--- src/rtl/stage1_sched_pkg.sv ---
// Shared stage-1 definitions: scheduler state encoding and default hazard gap.
package stage1_sched_pkg;

    typedef enum logic [1:0] {
        S_IDLE  = 2'd0,
        S_GAP   = 2'd1,
        S_CLEAR = 2'd2
    } state_e;

    localparam int GAP_DEFAULT = 2;

endpackage

--- src/rtl/stage1_sched_rr_arb2.sv ---
// Two-requester round-robin arbiter; requester A wins ties after reset.
module rr_arb2 (
    input  logic clk,
    input  logic rst,
    input  logic en_i,
    input  logic req_a_i,
    input  logic req_b_i,
    output logic gnt_a_o,
    output logic gnt_b_o
);

    logic prio_b_q, prio_b_d;

    always_comb begin
        gnt_a_o  = 1'b0;
        gnt_b_o  = 1'b0;
        prio_b_d = prio_b_q;
        if (en_i) begin
            if (req_a_i && (!req_b_i || !prio_b_q)) begin
                gnt_a_o = 1'b1;
            end else if (req_b_i) begin
                gnt_b_o = 1'b1;
            end
        end
        // The requester just served drops to lowest priority.
        if (gnt_a_o) begin
            prio_b_d = 1'b1;
        end else if (gnt_b_o) begin
            prio_b_d = 1'b0;
        end
    end

    always_ff @(posedge clk or negedge rst) begin
        if (!rst) begin
            prio_b_q <= 1'b0;
        end else begin
            prio_b_q <= prio_b_d;
        end
    end

endmodule

--- src/rtl/stage1_sched.sv ---
// Stage-1 request scheduler: arbitrates insert/search issue into the sketch hash
// datapath, enforces the insert RMW gap, and sweeps both sketch RAMs to zero on clear.
module stage1_sched
    import stage1_sched_pkg::*;
#(
    parameter int HW  = 10,
    parameter int DW  = 64,
    parameter int GAP = GAP_DEFAULT
) (
    input  logic          clk,
    input  logic          rst,
    input  logic          ins_valid_i,
    input  logic [DW-1:0] ins_data_i,
    output logic          ins_ready_o,
    input  logic          srch_valid_i,
    input  logic [DW-1:0] srch_data_i,
    output logic          srch_ready_o,
    input  logic          clr_i,
    output logic          busy_o,
    output logic          clr_done_o,
    output logic          s1_insert_o,
    output logic [DW-1:0] s1_insert_data_o,
    output logic          s1_search_o,
    output logic [DW-1:0] s1_search_data_o,
    input  logic [DW-1:0] s1_search_freq_i,
    output logic          resp_valid_o,
    output logic [DW-1:0] resp_freq_o,
    output logic          clr_we_o,
    output logic [HW-1:0] clr_addr_o,
    output state_e        state_o
);

    localparam int          CW       = (GAP > 1) ? $clog2(GAP) : 1;
    localparam logic [HW-1:0] ADDR_MAX = {HW{1'b1}};

    state_e          state_q, state_d;
    logic [CW-1:0]   gap_cnt_q, gap_cnt_d;
    logic            clr_pend_q, clr_pend_d;
    logic [HW-1:0]   clr_addr_q, clr_addr_d;
    logic            clr_done_q, clr_done_d;
    logic            ins_q, ins_d;
    logic [DW-1:0]   ins_data_q, ins_data_d;
    logic            srch_q, srch_d;
    logic [DW-1:0]   srch_data_q, srch_data_d;
    logic            srch_pipe_q, srch_pipe_d;
    logic            resp_valid_q, resp_valid_d;
    logic [DW-1:0]   resp_freq_q, resp_freq_d;

    logic arb_en;
    logic gnt_ins, gnt_srch;

    // Handshake: a request transfers in a cycle where its valid and ready are both
    // high; ready is only raised for the single granted requester, in IDLE, with no clear.
    assign arb_en = (state_q == S_IDLE) && !clr_i && !clr_pend_q;

    rr_arb2 u_arb (
        .clk     (clk),
        .rst     (rst),
        .en_i    (arb_en),
        .req_a_i (ins_valid_i),
        .req_b_i (srch_valid_i),
        .gnt_a_o (gnt_ins),
        .gnt_b_o (gnt_srch)
    );

    always_comb begin
        state_d      = state_q;
        gap_cnt_d    = gap_cnt_q;
        clr_pend_d   = clr_pend_q;
        clr_addr_d   = clr_addr_q;
        clr_done_d   = 1'b0;
        ins_d        = gnt_ins;
        ins_data_d   = gnt_ins ? ins_data_i : ins_data_q;
        srch_d       = gnt_srch;
        srch_data_d  = gnt_srch ? srch_data_i : srch_data_q;
        // Search responses drain regardless of state, so they always return in order.
        srch_pipe_d  = srch_q;
        resp_valid_d = srch_pipe_q;
        resp_freq_d  = srch_pipe_q ? s1_search_freq_i : resp_freq_q;

        case (state_q)
            S_IDLE: begin
                if (clr_i || clr_pend_q) begin
                    state_d    = S_CLEAR;
                    clr_pend_d = 1'b0;
                    clr_addr_d = '0;
                end else if (gnt_ins && (GAP > 0)) begin
                    state_d   = S_GAP;
                    gap_cnt_d = CW'(GAP - 1);
                end
            end
            S_GAP: begin
                if (clr_i) begin
                    clr_pend_d = 1'b1;
                end
                if (gap_cnt_q == '0) begin
                    if (clr_pend_q || clr_i) begin
                        state_d    = S_CLEAR;
                        clr_pend_d = 1'b0;
                        clr_addr_d = '0;
                    end else begin
                        state_d = S_IDLE;
                    end
                end else begin
                    gap_cnt_d = gap_cnt_q - 1'b1;
                end
            end
            S_CLEAR: begin
                if (clr_addr_q == ADDR_MAX) begin
                    state_d    = S_IDLE;
                    clr_addr_d = '0;
                    clr_done_d = 1'b1;
                end else begin
                    clr_addr_d = clr_addr_q + 1'b1;
                end
            end
            default: state_d = S_IDLE;
        endcase
    end

    always_ff @(posedge clk or negedge rst) begin
        if (!rst) begin
            state_q      <= S_IDLE;
            gap_cnt_q    <= '0;
            clr_pend_q   <= 1'b0;
            clr_addr_q   <= '0;
            clr_done_q   <= 1'b0;
            ins_q        <= 1'b0;
            ins_data_q   <= '0;
            srch_q       <= 1'b0;
            srch_data_q  <= '0;
            srch_pipe_q  <= 1'b0;
            resp_valid_q <= 1'b0;
            resp_freq_q  <= '0;
        end else begin
            state_q      <= state_d;
            gap_cnt_q    <= gap_cnt_d;
            clr_pend_q   <= clr_pend_d;
            clr_addr_q   <= clr_addr_d;
            clr_done_q   <= clr_done_d;
            ins_q        <= ins_d;
            ins_data_q   <= ins_data_d;
            srch_q       <= srch_d;
            srch_data_q  <= srch_data_d;
            srch_pipe_q  <= srch_pipe_d;
            resp_valid_q <= resp_valid_d;
            resp_freq_q  <= resp_freq_d;
        end
    end

    assign ins_ready_o      = gnt_ins;
    assign srch_ready_o     = gnt_srch;
    assign busy_o           = (state_q == S_GAP) || (state_q == S_CLEAR);
    assign clr_done_o       = clr_done_q;
    assign s1_insert_o      = ins_q;
    assign s1_insert_data_o = ins_data_q;
    assign s1_search_o      = srch_q;
    assign s1_search_data_o = srch_data_q;
    assign resp_valid_o     = resp_valid_q;
    assign resp_freq_o      = resp_freq_q;
    assign clr_we_o         = (state_q == S_CLEAR);
    assign clr_addr_o       = clr_addr_q;
    assign state_o          = state_q;

endmodule

--- config.mk ---
export PLATFORM = asap7
export DESIGN_NAME = stage1_sched
export DESIGN_NICKNAME = d
export VERILOG_FILES = /design/src/rtl/stage1_sched_pkg.sv /design/src/rtl/stage1_sched_rr_arb2.sv /design/src/rtl/stage1_sched.sv
export SDC_FILE = /design/constraint.sdc
export NUM_CORES = 1
export LEC_CHECK = 0
export BUFFER_PORTS_ARGS = -buffer_cell BUFx3_ASAP7_75t_R
export CORE_ASPECT_RATIO = 1.25
export CORE_MARGIN = 1.5
export CORE_UTILIZATION = 50
export CORNER = TC
export CTS_CLUSTER_SIZE = 24
export DETAILED_ROUTE_END_ITERATION = 6
export PLACE_DENSITY_LB_ADDON = 0.3
export SLEW_MARGIN = 10
export SYNTH_ARGS = -nofsm -noshare
export SYNTH_HDL_FRONTEND = slang
export SYNTH_HIERARCHICAL = 1
export SYNTH_MINIMUM_KEEP_SIZE = 0
export SYNTH_SLANG_ARGS = --single-unit
--- constraint.sdc ---
# times in ps, capacitances in fF
create_clock -name clk -period 420 [get_ports clk]
set_input_delay 105 -clock clk [delete_from_list [all_inputs] [get_ports clk]]
set_output_delay 105 -clock clk [all_outputs]
set_load 2 [all_outputs]
==> reports/qor_table.md, run 1 <==
| Quantity | This run |
| --- | --- |
| Effective utilization at floorplan | 0.506 |
| Complex-gate fraction of the synthesized area | 0.150 |
| Placed cell count | 1,639 |
| Fraction of power spent switching nets | 0.245 |
| Remaining max-slew budget at the tightest pin | 0.215 |
| Combinational family with the most area after synthesis | compound AO/OA/AOI/OAI gates |
| Path class of the lowest-slack min-delay path | in2async |
| Max-Cap Viols | 0 |
| Fin nets | 1,731 |
| CTS hold repair buffers | 0 |
| Clock slew at the register clock pins of the worst setup and hold paths | 17 ps |
| Total grt overflow | 0 |
| Total via count after detailed routing | 10,100 |
| Number of vias per cell | 5.98 |
| Share of the clock period used by the worst path | 0.935 |
| Yosys cell types | 31 |
| CTS tree | done |
| Internal power summed over all cells | 0.000719 W |
| Pin count of the biggest net entering global routing | 133 |
| Worst-path cell with the longest stage delay | DFFASRHQNx1_ASAP7_75t_R |
| Crit Path Class | reg2out |
| Required time of the critical path | 315 ps |
| Post-synthesis register bit count | 212 |
| Total of cells resized after clock tree synthesis | 0 |
| Sink Count | 212 |
| Vias in the first global route | 9,372 |
| Cell-by-cell trace of the critical path | AND4x1 -> NAND2x1 -> AOI21x1 -> BUFx3 |
| Number of CTS-inserted buffers | 24 |
| Relative area change from synthesis to final layout | 39.9% |
| XOR/XNOR Fraction of Synth Area | 0.00241 |
| Gate count after technology mapping | 919 |
| Number of max-slew violations in the final report | 0 |
| Placed Instance Area | 181 sq um |
| Post-DP HPWL | 2700 um |
| Wire length after detailed routing | 3460 um |
| Overall die height | 21.3 um |
| Adder-cell share of the synthesized area | 0 |
| Number of endpoints failing setup at the final stage | 0 |
| Avg Inst Size Synth | 0.145 sq um |
| Post-Syn Area | 133 sq um |
| Proportion of power drawn by the clock network | 0.467 |
| Total number of H-tree levels | 1 |
| Floorplan row count | 67 |
| Static leakage | 179 nW |
| Endpoint kind of the worst setup timing path | output port |
| Clock latency reported for the late side of the worst-skew pair | 97 ps |
| Sequential area share after synthesis | 0.603 |
| Core box area | 264 sq um |
| Number of inserted diodes | 0 |
| Gate power share | 0.074 |
| Largest buffer count on any clock path | 3 |
| Startpoint types | register |
| Maximum clock skew at final layout | 8.77 ps |
| Minimum clock period after layout | 393 ps |
| Pwr Density | 5100 nW/um^2 |
| Total DRC errors in the routed layout | 0 |
| Number of routed nets with antenna violations | 0 |
| Peak supply drop | 1800 uV |
| Post-CTS Repair Setup Buffers | 0 |
| Final sum of negative setup slack | 0 ps |
| Design area | 187 sq um |
| All-layer global routing usage | 0.108 |
| Wire length of the first global-routing pass | 5150 um |
| Top Ports | 409 |
| Status | finished clean |
| Critical Path Max Stage Delay | 74 ps |
| Clock tree root driver cell | BUFx4_ASAP7_75t_R |
| RSZ-0062 raised after global routing | no |
| Share of cells above drive strength 1 | 0.361 |
| Yosys warning count | 33 |
| Fraction of the mapped netlist area in simple logic gates | 0.147 |
| Port-buffer cells | 408 |
| Count of buffer and inverter cells on the critical path | 1 |
| Final Hold Vio Count | 0 |
| Non-filler cells in the finished layout | 1,681 |
| Critical path arrival | 288 ps |
| Transition time at the pin with the least slew margin | 251 ps |
| DRT Pass-1 Iters | 4 |
| Routed length per instance | 2.06 um |
| Share of the core filled with cells | 0.707 |
| Top cell family by delay on the critical path | flip-flops |
| Register share of total power | 0.459 |
| Switching power total | 0.000233 W |
| Width of the chip | 17.6 um |
| Iteration-0 DRC Markers | 199 |
| Maximum fanout encountered on the critical timing path | 5 |
| Area of the die | 374 sq um |
| GP Congestion | 0.580 |
| Peak clock frequency supported by timing | 2.55 GHz |
## stage by stage
stage	hold slack [ps]	power (W)	setup slack [ps]
after floorplan	55.7	0.000462	77.8
after global placement	49.8	0.000518	53.6
after detailed placement	50.1	0.000518	50.0
after CTS	23.0	0.000954	7.05
after global routing	20.0	0.000977	15.3
final	20.3	0.000952	27.2
## synthesized netlist by cell type (all sizes together)
library cell  instances  share of area
OA211                 4         0.0035
OR3                   3         0.0020
OAI21                 3         0.0026
OA31                  2         0.0033
AND4                  3         0.0023
TIEHI                 2        0.00066
NAND2                 6         0.0039
XNOR2                 1         0.0012
OR2                   3         0.0020
NOR3                  1         0.0012
XOR2                  1         0.0012
AND5                  2         0.0017
OA222                 1         0.0013
OR4                   2         0.0015
INV                 217          0.072
AND3                  5         0.0034
DFFASRHQN           212           0.60
AO32                  3         0.0026
AND2                 67          0.044
AOI21                 1        0.00087
OA21                  9         0.0069
BUF                  46          0.025
OR5                   1        0.00087
NOR2                128          0.084
AO21                196           0.13
## state kept, by name, summed over array words and instances, names as in the netlist
name              cells
resp_valid_d          1
gap_cnt_q             1
u_arb/prio_b_q        1
clr_addr_o           10
resp_valid_o          1
s1_search_data_o     64
state_o               2
s1_insert_data_o     64
clr_done_o            1
s1_search_o           1
clr_pend_q            1
resp_freq_o          64
s1_insert_o           1
## final cells by class
cell class / instances / area, sq um
sequential: 212 / 80.4
tie: 212 / 9.27
clock buffer: 39 / 5.61
inverter: 217 / 9.56
tap: 134 / 3.91
timing repair buffer: 425 / 37.9
fill: 1344 / 77.2
multi-input combinational: 442 / 39.9
## routing by layer
metal | routed length (um) | track usage | up-vias
M7 | 0 | 0 | -
M6 | 0 | 0 | 0
M5 | 369 | 0.0647 | 0
M4 | 545 | 0.0648 | 271
M3 | 1490 | 0.196 | 805
M2 | 1050 | 0.213 | 5195
M1 | - | - | 3783
## power groups by stage
stage | logic (W) | registers, W | clock network (W)
3_3_place_gp | 0.0000698 | 0.000448 | 0
6_report | 0.0000708 | 0.000437 | 0.000444
2_1_floorplan | 0.0000138 | 0.000448 | 0
3_5_place_dp | 0.0000702 | 0.000448 | 0
5_1_grt | 0.0000749 | 0.000436 | 0.000466
4_1_cts | 0.0000703 | 0.000437 | 0.000447
## kinds of logic (layout without fill, tap and decap cells)
group / count (synthesis) / in the layout
buffers and inverters: 263 / 681
flip-flops: 212 / 212
AO/OA/AOI/OAI: 219 / 219
other: 2 / 212
AND/OR/NAND/NOR: 221 / 221
XOR/XNOR: 2 / 2
## path summary, 6_finish.rpt
check / start / end / slack (ps) / depth (start not counted)
hold reg to reg: s1_search_o$_DFF_PN0_ / resp_valid_d$_DFF_PN0_ / 47 / 1
hold / removal: rst / s1_insert_data_o[13]$_DFFE_PN0P_ / 20 / 1
setup / recovery: state_o[0]$_DFFE_PN0P_ / srch_ready_o / 27 / 4
max in group asynchronous: rst / resp_freq_o[40]$_DFFE_PN0P_ / 258 / 2
setup reg to reg: state_o[0]$_DFFE_PN0P_ / s1_insert_data_o[43]$_DFFE_PN0P_ / 71 / 5
min in group clk: srch_data_i[52] / s1_search_data_o[52]$_DFFE_PN0P_ / 26 / 2
## cell usage in the layout (no fill, tap or decap), types with 4 or more instances in the layout
| cell | instances |
|---|---|
| NAND2x1_ASAP7_75t_R | 6 |
| BUFx6f_ASAP7_75t_R | 6 |
| AND3x1_ASAP7_75t_R | 4 |
| NOR2x1_ASAP7_75t_R | 128 |
| AND2x2_ASAP7_75t_R | 66 |
| AO21x1_ASAP7_75t_R | 195 |
| BUFx2_ASAP7_75t_R | 10 |
| TIEHIx1_ASAP7_75t_R | 212 |
| DFFASRHQNx1_ASAP7_75t_R | 212 |
| OA21x2_ASAP7_75t_R | 9 |
| BUFx8_ASAP7_75t_R | 25 |
| INVx1_ASAP7_75t_R | 213 |
| BUFx3_ASAP7_75t_R | 417 |
| OA211x2_ASAP7_75t_R | 4 |
## worst reg2reg max path: cells and delay by family, from the launching register on
kind | cells | stage delay [ps]
compound gates | 2 | 69
buf+inv | 1 | 32
flops | 1 | 74
simple gates | 2 | 165
Note: power is estimated with default switching activity, not from simulation.
==> inputs of run 2 (changes only) <==
CORE_UTILIZATION = 52   (was 50)
CTS_BUF_LIST = BUFx4_ASAP7_75t_R   (was default)
TNS_END_PERCENT = 100   (was default)
==> run 2 against run 1 <==
  * Utilization grew 3.4 points
  * First-iteration DRC count grew 34%
  * Hold slack lost 0.33 ps
  * Via count grew 1.5%
  * Worst setup slack lost 12 ps
  * Maximum frequency shrank 3.0%
  * Clock power shrank 1%
  * Critical path type unchanged
  * Global-route usage grew 0.45 points
  * Critical path depth grew 1
==> reports/qor_table.md, run 2 (same netlist as run 1, synthesis figures left out) <==
| Quantity | This run |
| --- | --- |
| Status | finished clean |
| Start of the worst register-to-register path | state_o[1]$_DFFE_PN0P_ |
| Port-buffer cells | 408 |
| Post-DP HPWL | 2670 um |
| Final sum of negative setup slack | 0 ps |
| Path class of the lowest-slack min-delay path | in2async |
| Vias in the first global route | 9,724 |
| Clock latency reported for the late side of the worst-skew pair | 91 ps |
| Startpoint types | register |
| Required time of the critical path | 315 ps |
| Width of the chip | 17.3 um |
| Overall die height | 20.9 um |
| Number of inserted diodes | 0 |
| Reg2reg setup slack | 71 ps |
| CTS hold repair buffers | 0 |
| Share of cells above drive strength 1 | 0.367 |
| Wire length of the first global-routing pass | 5210 um |
| Endpoint kind of the worst setup timing path | output port |
| Area of the die | 362 sq um |
| Remaining max-slew budget at the tightest pin | 0.291 |
| Number of cells on the worst reg-to-reg path | 6 |
| Top cell family by delay on the critical path | simple AND/OR/NAND/NOR gates |
| Wire length after detailed routing | 3480 um |
| Static leakage | 178 nW |
| Pin count of the biggest net entering global routing | 133 |
| Number of max-slew violations in the final report | 0 |
| RSZ-0062 raised after global routing | no |
| Floorplan row count | 65 |
| Total via count after detailed routing | 10,200 |
| Non-filler cells in the finished layout | 1,691 |
| Max-Cap Viols | 0 |
| Crit Path Class | reg2out |
| Iteration-0 DRC Markers | 267 |
| Gate power share | 0.074 |
| End of the worst register-to-register path | s1_insert_data_o[43]$_DFFE_PN0P_ |
| Count of buffer and inverter cells on the critical path | 2 |
| Total grt overflow | 0 |
| Pwr Density | 5060 nW/um^2 |
| Switching power total | 0.000244 W |
| Number of routed nets with antenna violations | 0 |
| Register share of total power | 0.462 |
| Total number of H-tree levels | 2 |
| Worst-path cell with the longest stage delay | DFFASRHQNx1_ASAP7_75t_R |
| Final Hold Vio Count | 0 |
| Highest-count cells in the layout ignoring fill and taps | BUFx3_ASAP7_75t_R, INVx1_ASAP7_75t_R, DFFASRHQNx1_ASAP7_75t_R, TIEHIx1_ASAP7_75t_R, AO21x1_ASAP7_75t_R |
| Clock slew at the register clock pins of the worst setup and hold paths | 17 ps |
| Share of the clock period used by the worst path | 0.964 |
| Proportion of power drawn by the clock network | 0.464 |
| Sink Count | 212 |
| CP most frequent cell | BUFx3_ASAP7_75t_R |
| GP Congestion | 0.593 |
| Critical path arrival | 300 ps |
| Critical Path Max Stage Delay | 55 ps |
| Routed length per instance | 2.06 um |
| Peak supply drop | 1800 uV |
| Number of CTS-inserted buffers | 37 |
| Fraction of power spent switching nets | 0.259 |
| Largest buffer count on any clock path | 3 |
| Transition time at the pin with the least slew margin | 227 ps |
| Most frequent standard cell in the layout excluding fill and tap cells | BUFx3_ASAP7_75t_R |
| Cell-by-cell trace of the critical path | BUFx3 -> AND4x2 -> NAND2x1 -> AOI21x1 -> BUFx3 |
| Peak clock frequency supported by timing | 2.47 GHz |
| Relative area change from synthesis to final layout | 39.7% |
| Fin nets | 1,736 |
| DRT Pass-1 Iters | 4 |
| Total DRC errors in the routed layout | 0 |
| CTS tree | done |
| Maximum fanout encountered on the critical timing path | 13 |
| Placed cell count | 1,627 |
| Number of vias per cell | 6.04 |
| Minimum clock period after layout | 405 ps |
| Internal power summed over all cells | 0.000699 W |
| Number of endpoints failing setup at the final stage | 0 |
| All-layer global routing usage | 0.112 |
| Top Ports | 409 |
| Maximum clock skew at final layout | 6.13 ps |
| Core box area | 251 sq um |
| Effective utilization at floorplan | 0.531 |
| Clock tree root driver cell | BUFx4_ASAP7_75t_R |
| Total Power | 0.000943 W |
## run 2: changes by cell type in the layout (fill, tap and decap cells not counted), sizes merged
cell and delta:
BUF +6, INV +8
## run 2: what timing repair did
action                     4_1_cts  5_1_grt
setup endpoints to repair        0        1
resized for setup                0        1
setup buffers                    0        3
## run 2: metal layers
layer	share of wire	wire length, um	global-route usage	up-vias
M1	-	-	-	3802
M2	0.29	1010	0.219	5251
M3	0.44	1520	0.208	849
M4	0.16	563	0.0670	298
M5	0.11	378	0.0659	4
M6	0	0	0	2
M7	0	0	0	-
## run 2: how the worst max path moves through the flow
| stage | endpoint | cells after the start | from | slack (ps) |
|---|---|---|---|---|
| 3_5_place_dp | srch_ready_o | 6 | clr_i | 53 |
| 2_1_floorplan | s1_insert_data_o[10]$_DFFE_PN0P_ | 8 | clr_i | 78 |
| 6_report | srch_ready_o | 5 | state_o[1]$_DFFE_PN0P_ | 15 |
| 5_1_grt | srch_ready_o | 5 | state_o[1]$_DFFE_PN0P_ | 2 |
| 3_3_place_gp | srch_ready_o | 6 | clr_i | 55 |
| 4_1_cts | srch_ready_o | 4 | state_o[0]$_DFFE_PN0P_ | 4 |
## run 2: per-stage QoR
stage          worst slack, ps  area, sq um  hold WS, ps  utilization
2_1_floorplan             77.8          143         55.7            -
3_3_place_gp              55.1          180         49.2        0.717
3_5_place_dp              53.1          180         50.0        0.717
4_1_cts                   3.55          186         18.8        0.740
5_1_grt                   2.42          186         15.1        0.741
6_report                  15.0          186         20.0        0.741
## run 2: final cells by class
cell class              instances  area, sq um
flip-flops and latches        212         80.4
fillers                      1255         64.9
multi-input cells             442         39.9
repair buffers                417         37.4
inverters                     217         9.56
tie cells                     212         9.27
clock buffers                  53         5.41
well taps                     130         3.79
clock inverters                 8        0.467
## run 2: power by group through the flow
stage | sequential (W) | clock, W | combinational [W]
CTS | 0.000436 | 0.000441 | 0.0000691
global route | 0.000435 | 0.000464 | 0.0000739
detailed placement | 0.000448 | 0 | 0.0000690
global placement | 0.000448 | 0 | 0.0000685
finish | 0.000436 | 0.000438 | 0.0000697
floorplan | 0.000448 | 0 | 0.0000138
==> inputs of run 3 (changes only) <==
MAX_ROUTING_LAYER = M5   (was default)
clock period = 412 ps   (was 420 ps; I/O delays follow)
==> run 3 against run 2 <==
  * Die area did not move
  * Cell count barely moved
  * Register-to-register slack improved by 9 ps
  * Combinational power grew 3.0%
  * Sequential power up 2%
  * Worst setup slack worse by 2.4 ps
  * Sequential cell count did not move
  * Clock power increased by 2%
  * Global-route usage rose by 3.4 points
  * First-iteration DRC count increased by 6.4%
  * Non-clock buffer count grew 2
  * Power increased by 2.0%
  * Largest power group unchanged
==> reports/qor_table.md, run 3 (same netlist as run 1, synthesis figures left out) <==
| Quantity | This run |
| --- | --- |
| Status | finished clean |
| Number of CTS-inserted buffers | 38 |
| Number of max-slew violations in the final report | 0 |
| Largest buffer count on any clock path | 3 |
| Vias in the first global route | 9,622 |
| DRT Pass-1 Iters | 4 |
| Placed cell count | 1,631 |
| Endpoint kind of the worst setup timing path | output port |
| Overall die height | 20.9 um |
| Remaining max-slew budget at the tightest pin | 0.239 |
| Share of the clock period used by the worst path | 0.969 |
| Transition time at the pin with the least slew margin | 243 ps |
| Total via count after detailed routing | 10,300 |
| Top cell family by delay on the critical path | flip-flops |
| Max-Cap Viols | 0 |
| Wire length after detailed routing | 3480 um |
| Iteration-0 DRC Markers | 284 |
| Peak supply drop | 1790 uV |
| Clock tree root driver cell | BUFx4_ASAP7_75t_R |
| CTS hold repair buffers | 0 |
| Highest-count cells in the layout ignoring fill and taps | BUFx3_ASAP7_75t_R, INVx1_ASAP7_75t_R, DFFASRHQNx1_ASAP7_75t_R, TIEHIx1_ASAP7_75t_R, AO21x1_ASAP7_75t_R |
| GR M4 Demand/Resource | 0.0585 |
| Cell-by-cell trace of the critical path | BUFx6f -> AND4x2 -> OA211x2 -> BUFx3 |
| Peak clock frequency supported by timing | 2.50 GHz |
| Required time of the critical path | 309 ps |
| Number of routed nets with antenna violations | 0 |
| Clock slew at the register clock pins of the worst setup and hold paths | 18 ps |
| End of the worst register-to-register path | s1_insert_data_o[41]$_DFFE_PN0P_ |
| Critical Path Max Stage Delay | 60 ps |
| Number of endpoints failing setup at the final stage | 0 |
| M2 GRT Util | 0.226 |
| Pwr Density | 5170 nW/um^2 |
| Number of vias per cell | 6.11 |
| Total grt overflow | 0 |
| Pin count of the biggest net entering global routing | 130 |
| Count of buffer and inverter cells on the critical path | 2 |
| Sink Count | 212 |
| Total DRC errors in the routed layout | 0 |
| Share of cells above drive strength 1 | 0.367 |
| Relative area change from synthesis to final layout | 39.6% |
| Final Hold Vio Count | 0 |
| Core box area | 251 sq um |
| Crit Path Class | reg2out |
| Clock latency reported for the late side of the worst-skew pair | 90 ps |
| Number of cells on the worst reg-to-reg path | 6 |
| Routed length per instance | 2.06 um |
| Non-filler cells in the finished layout | 1,690 |
| Start of the worst register-to-register path | state_o[1]$_DFFE_PN0P_ |
| Reg2reg setup slack | 80 ps |
| GP Congestion | 0.629 |
| Path class of the lowest-slack min-delay path | in2async |
| Effective utilization at floorplan | 0.531 |
| Worst-path cell with the longest stage delay | DFFASRHQNx1_ASAP7_75t_R |
| Most frequent standard cell in the layout excluding fill and tap cells | BUFx3_ASAP7_75t_R |
| Number of inserted diodes | 0 |
| Final sum of negative setup slack | 0 ps |
| Width of the chip | 17.3 um |
| CTS tree | done |
| Floorplan row count | 65 |
| Top Ports | 409 |
| Area of the die | 362 sq um |
| Static leakage | 178 nW |
| Maximum fanout encountered on the critical timing path | 13 |
| Wire length of the first global-routing pass | 5170 um |
| Post-DP HPWL | 2690 um |
| Busiest layer in global routing | M2 |
| All-layer global routing usage | 0.146 |
| Maximum clock skew at final layout | 6.48 ps |
| Port-buffer cells | 408 |
| Critical path arrival | 296 ps |
| Startpoint types | register |
| M3 GRT Util | 0.205 |
| Total number of H-tree levels | 2 |
| Minimum clock period after layout | 399 ps |
| RSZ-0062 raised after global routing | no |
| Fin nets | 1,739 |
| Share of the core filled with cells | 0.741 |
==> run 3: layout make-up <==
| type | count | area (sq um) |
|---|---|---|
| Clock buffer | 53 | 5.41 |
| Clock inverter | 5 | 0.335 |
| Fill cell | 1308 | 65.0 |
| Inverter | 217 | 9.56 |
| Multi-Input combinational cell | 442 | 39.9 |
| Sequential cell | 212 | 80.4 |
| Tap cell | 130 | 3.79 |
| Tie cell | 212 | 9.27 |
| Timing Repair Buffer | 419 | 37.4 |
==> run 3: repair_timing <==
item / CTS / global route
endpoints found under the setup margin: 2 / 2
resized for setup: 0 / 3
endpoints found under the hold margin: 0 / 0
setup buffers: 1 / 0
==> run 3: worst max path at each step <==
stage / start / endpoint / cells past startpoint
after floorplan: clr_i / s1_insert_data_o[10]$_DFFE_PN0P_ / 8
after global placement: clr_i / srch_ready_o / 6
after detailed placement: clr_i / srch_ready_o / 6
after CTS: state_o[1]$_DFFE_PN0P_ / srch_ready_o / 5
after global routing: state_o[1]$_DFFE_PN0P_ / srch_ready_o / 5
final: state_o[1]$_DFFE_PN0P_ / ins_ready_o / 4
==> run 3: metal layers <==
layer | wire [um] | vias up
M6 | 0 | 0
M4 | 516 | 305
M2 | 1050 | 5337
M5 | 412 | 0
M1 | - | 3804
M7 | 0 | -
M3 | 1490 | 883
==> run 3: where the power goes <==
group / total (W) / leakage (nW) / switching [W] / internal [W]
registers: 0.000444 / 38.4 / 0 / 0.000444
clock network: 0.000446 / 6.66 / 0.000214 / 0.000231
logic: 0.0000718 / 133 / 0.0000349 / 0.0000368
total: 0.000962 / 178 / 0.000249 / 0.000712
==> run 3: metrics by stage <==
stage               power [W]  hold slack [ps]  worst slack, ps  area (sq um)
floorplan            0.000471             55.7             71.8           143
global placement     0.000527             49.3             52.0           180
detailed placement   0.000527             50.1             48.6           180
CTS                  0.000965             25.7             1.73           186
global route         0.000990             21.7           0.0834           186
finish               0.000962             26.2             12.6           186
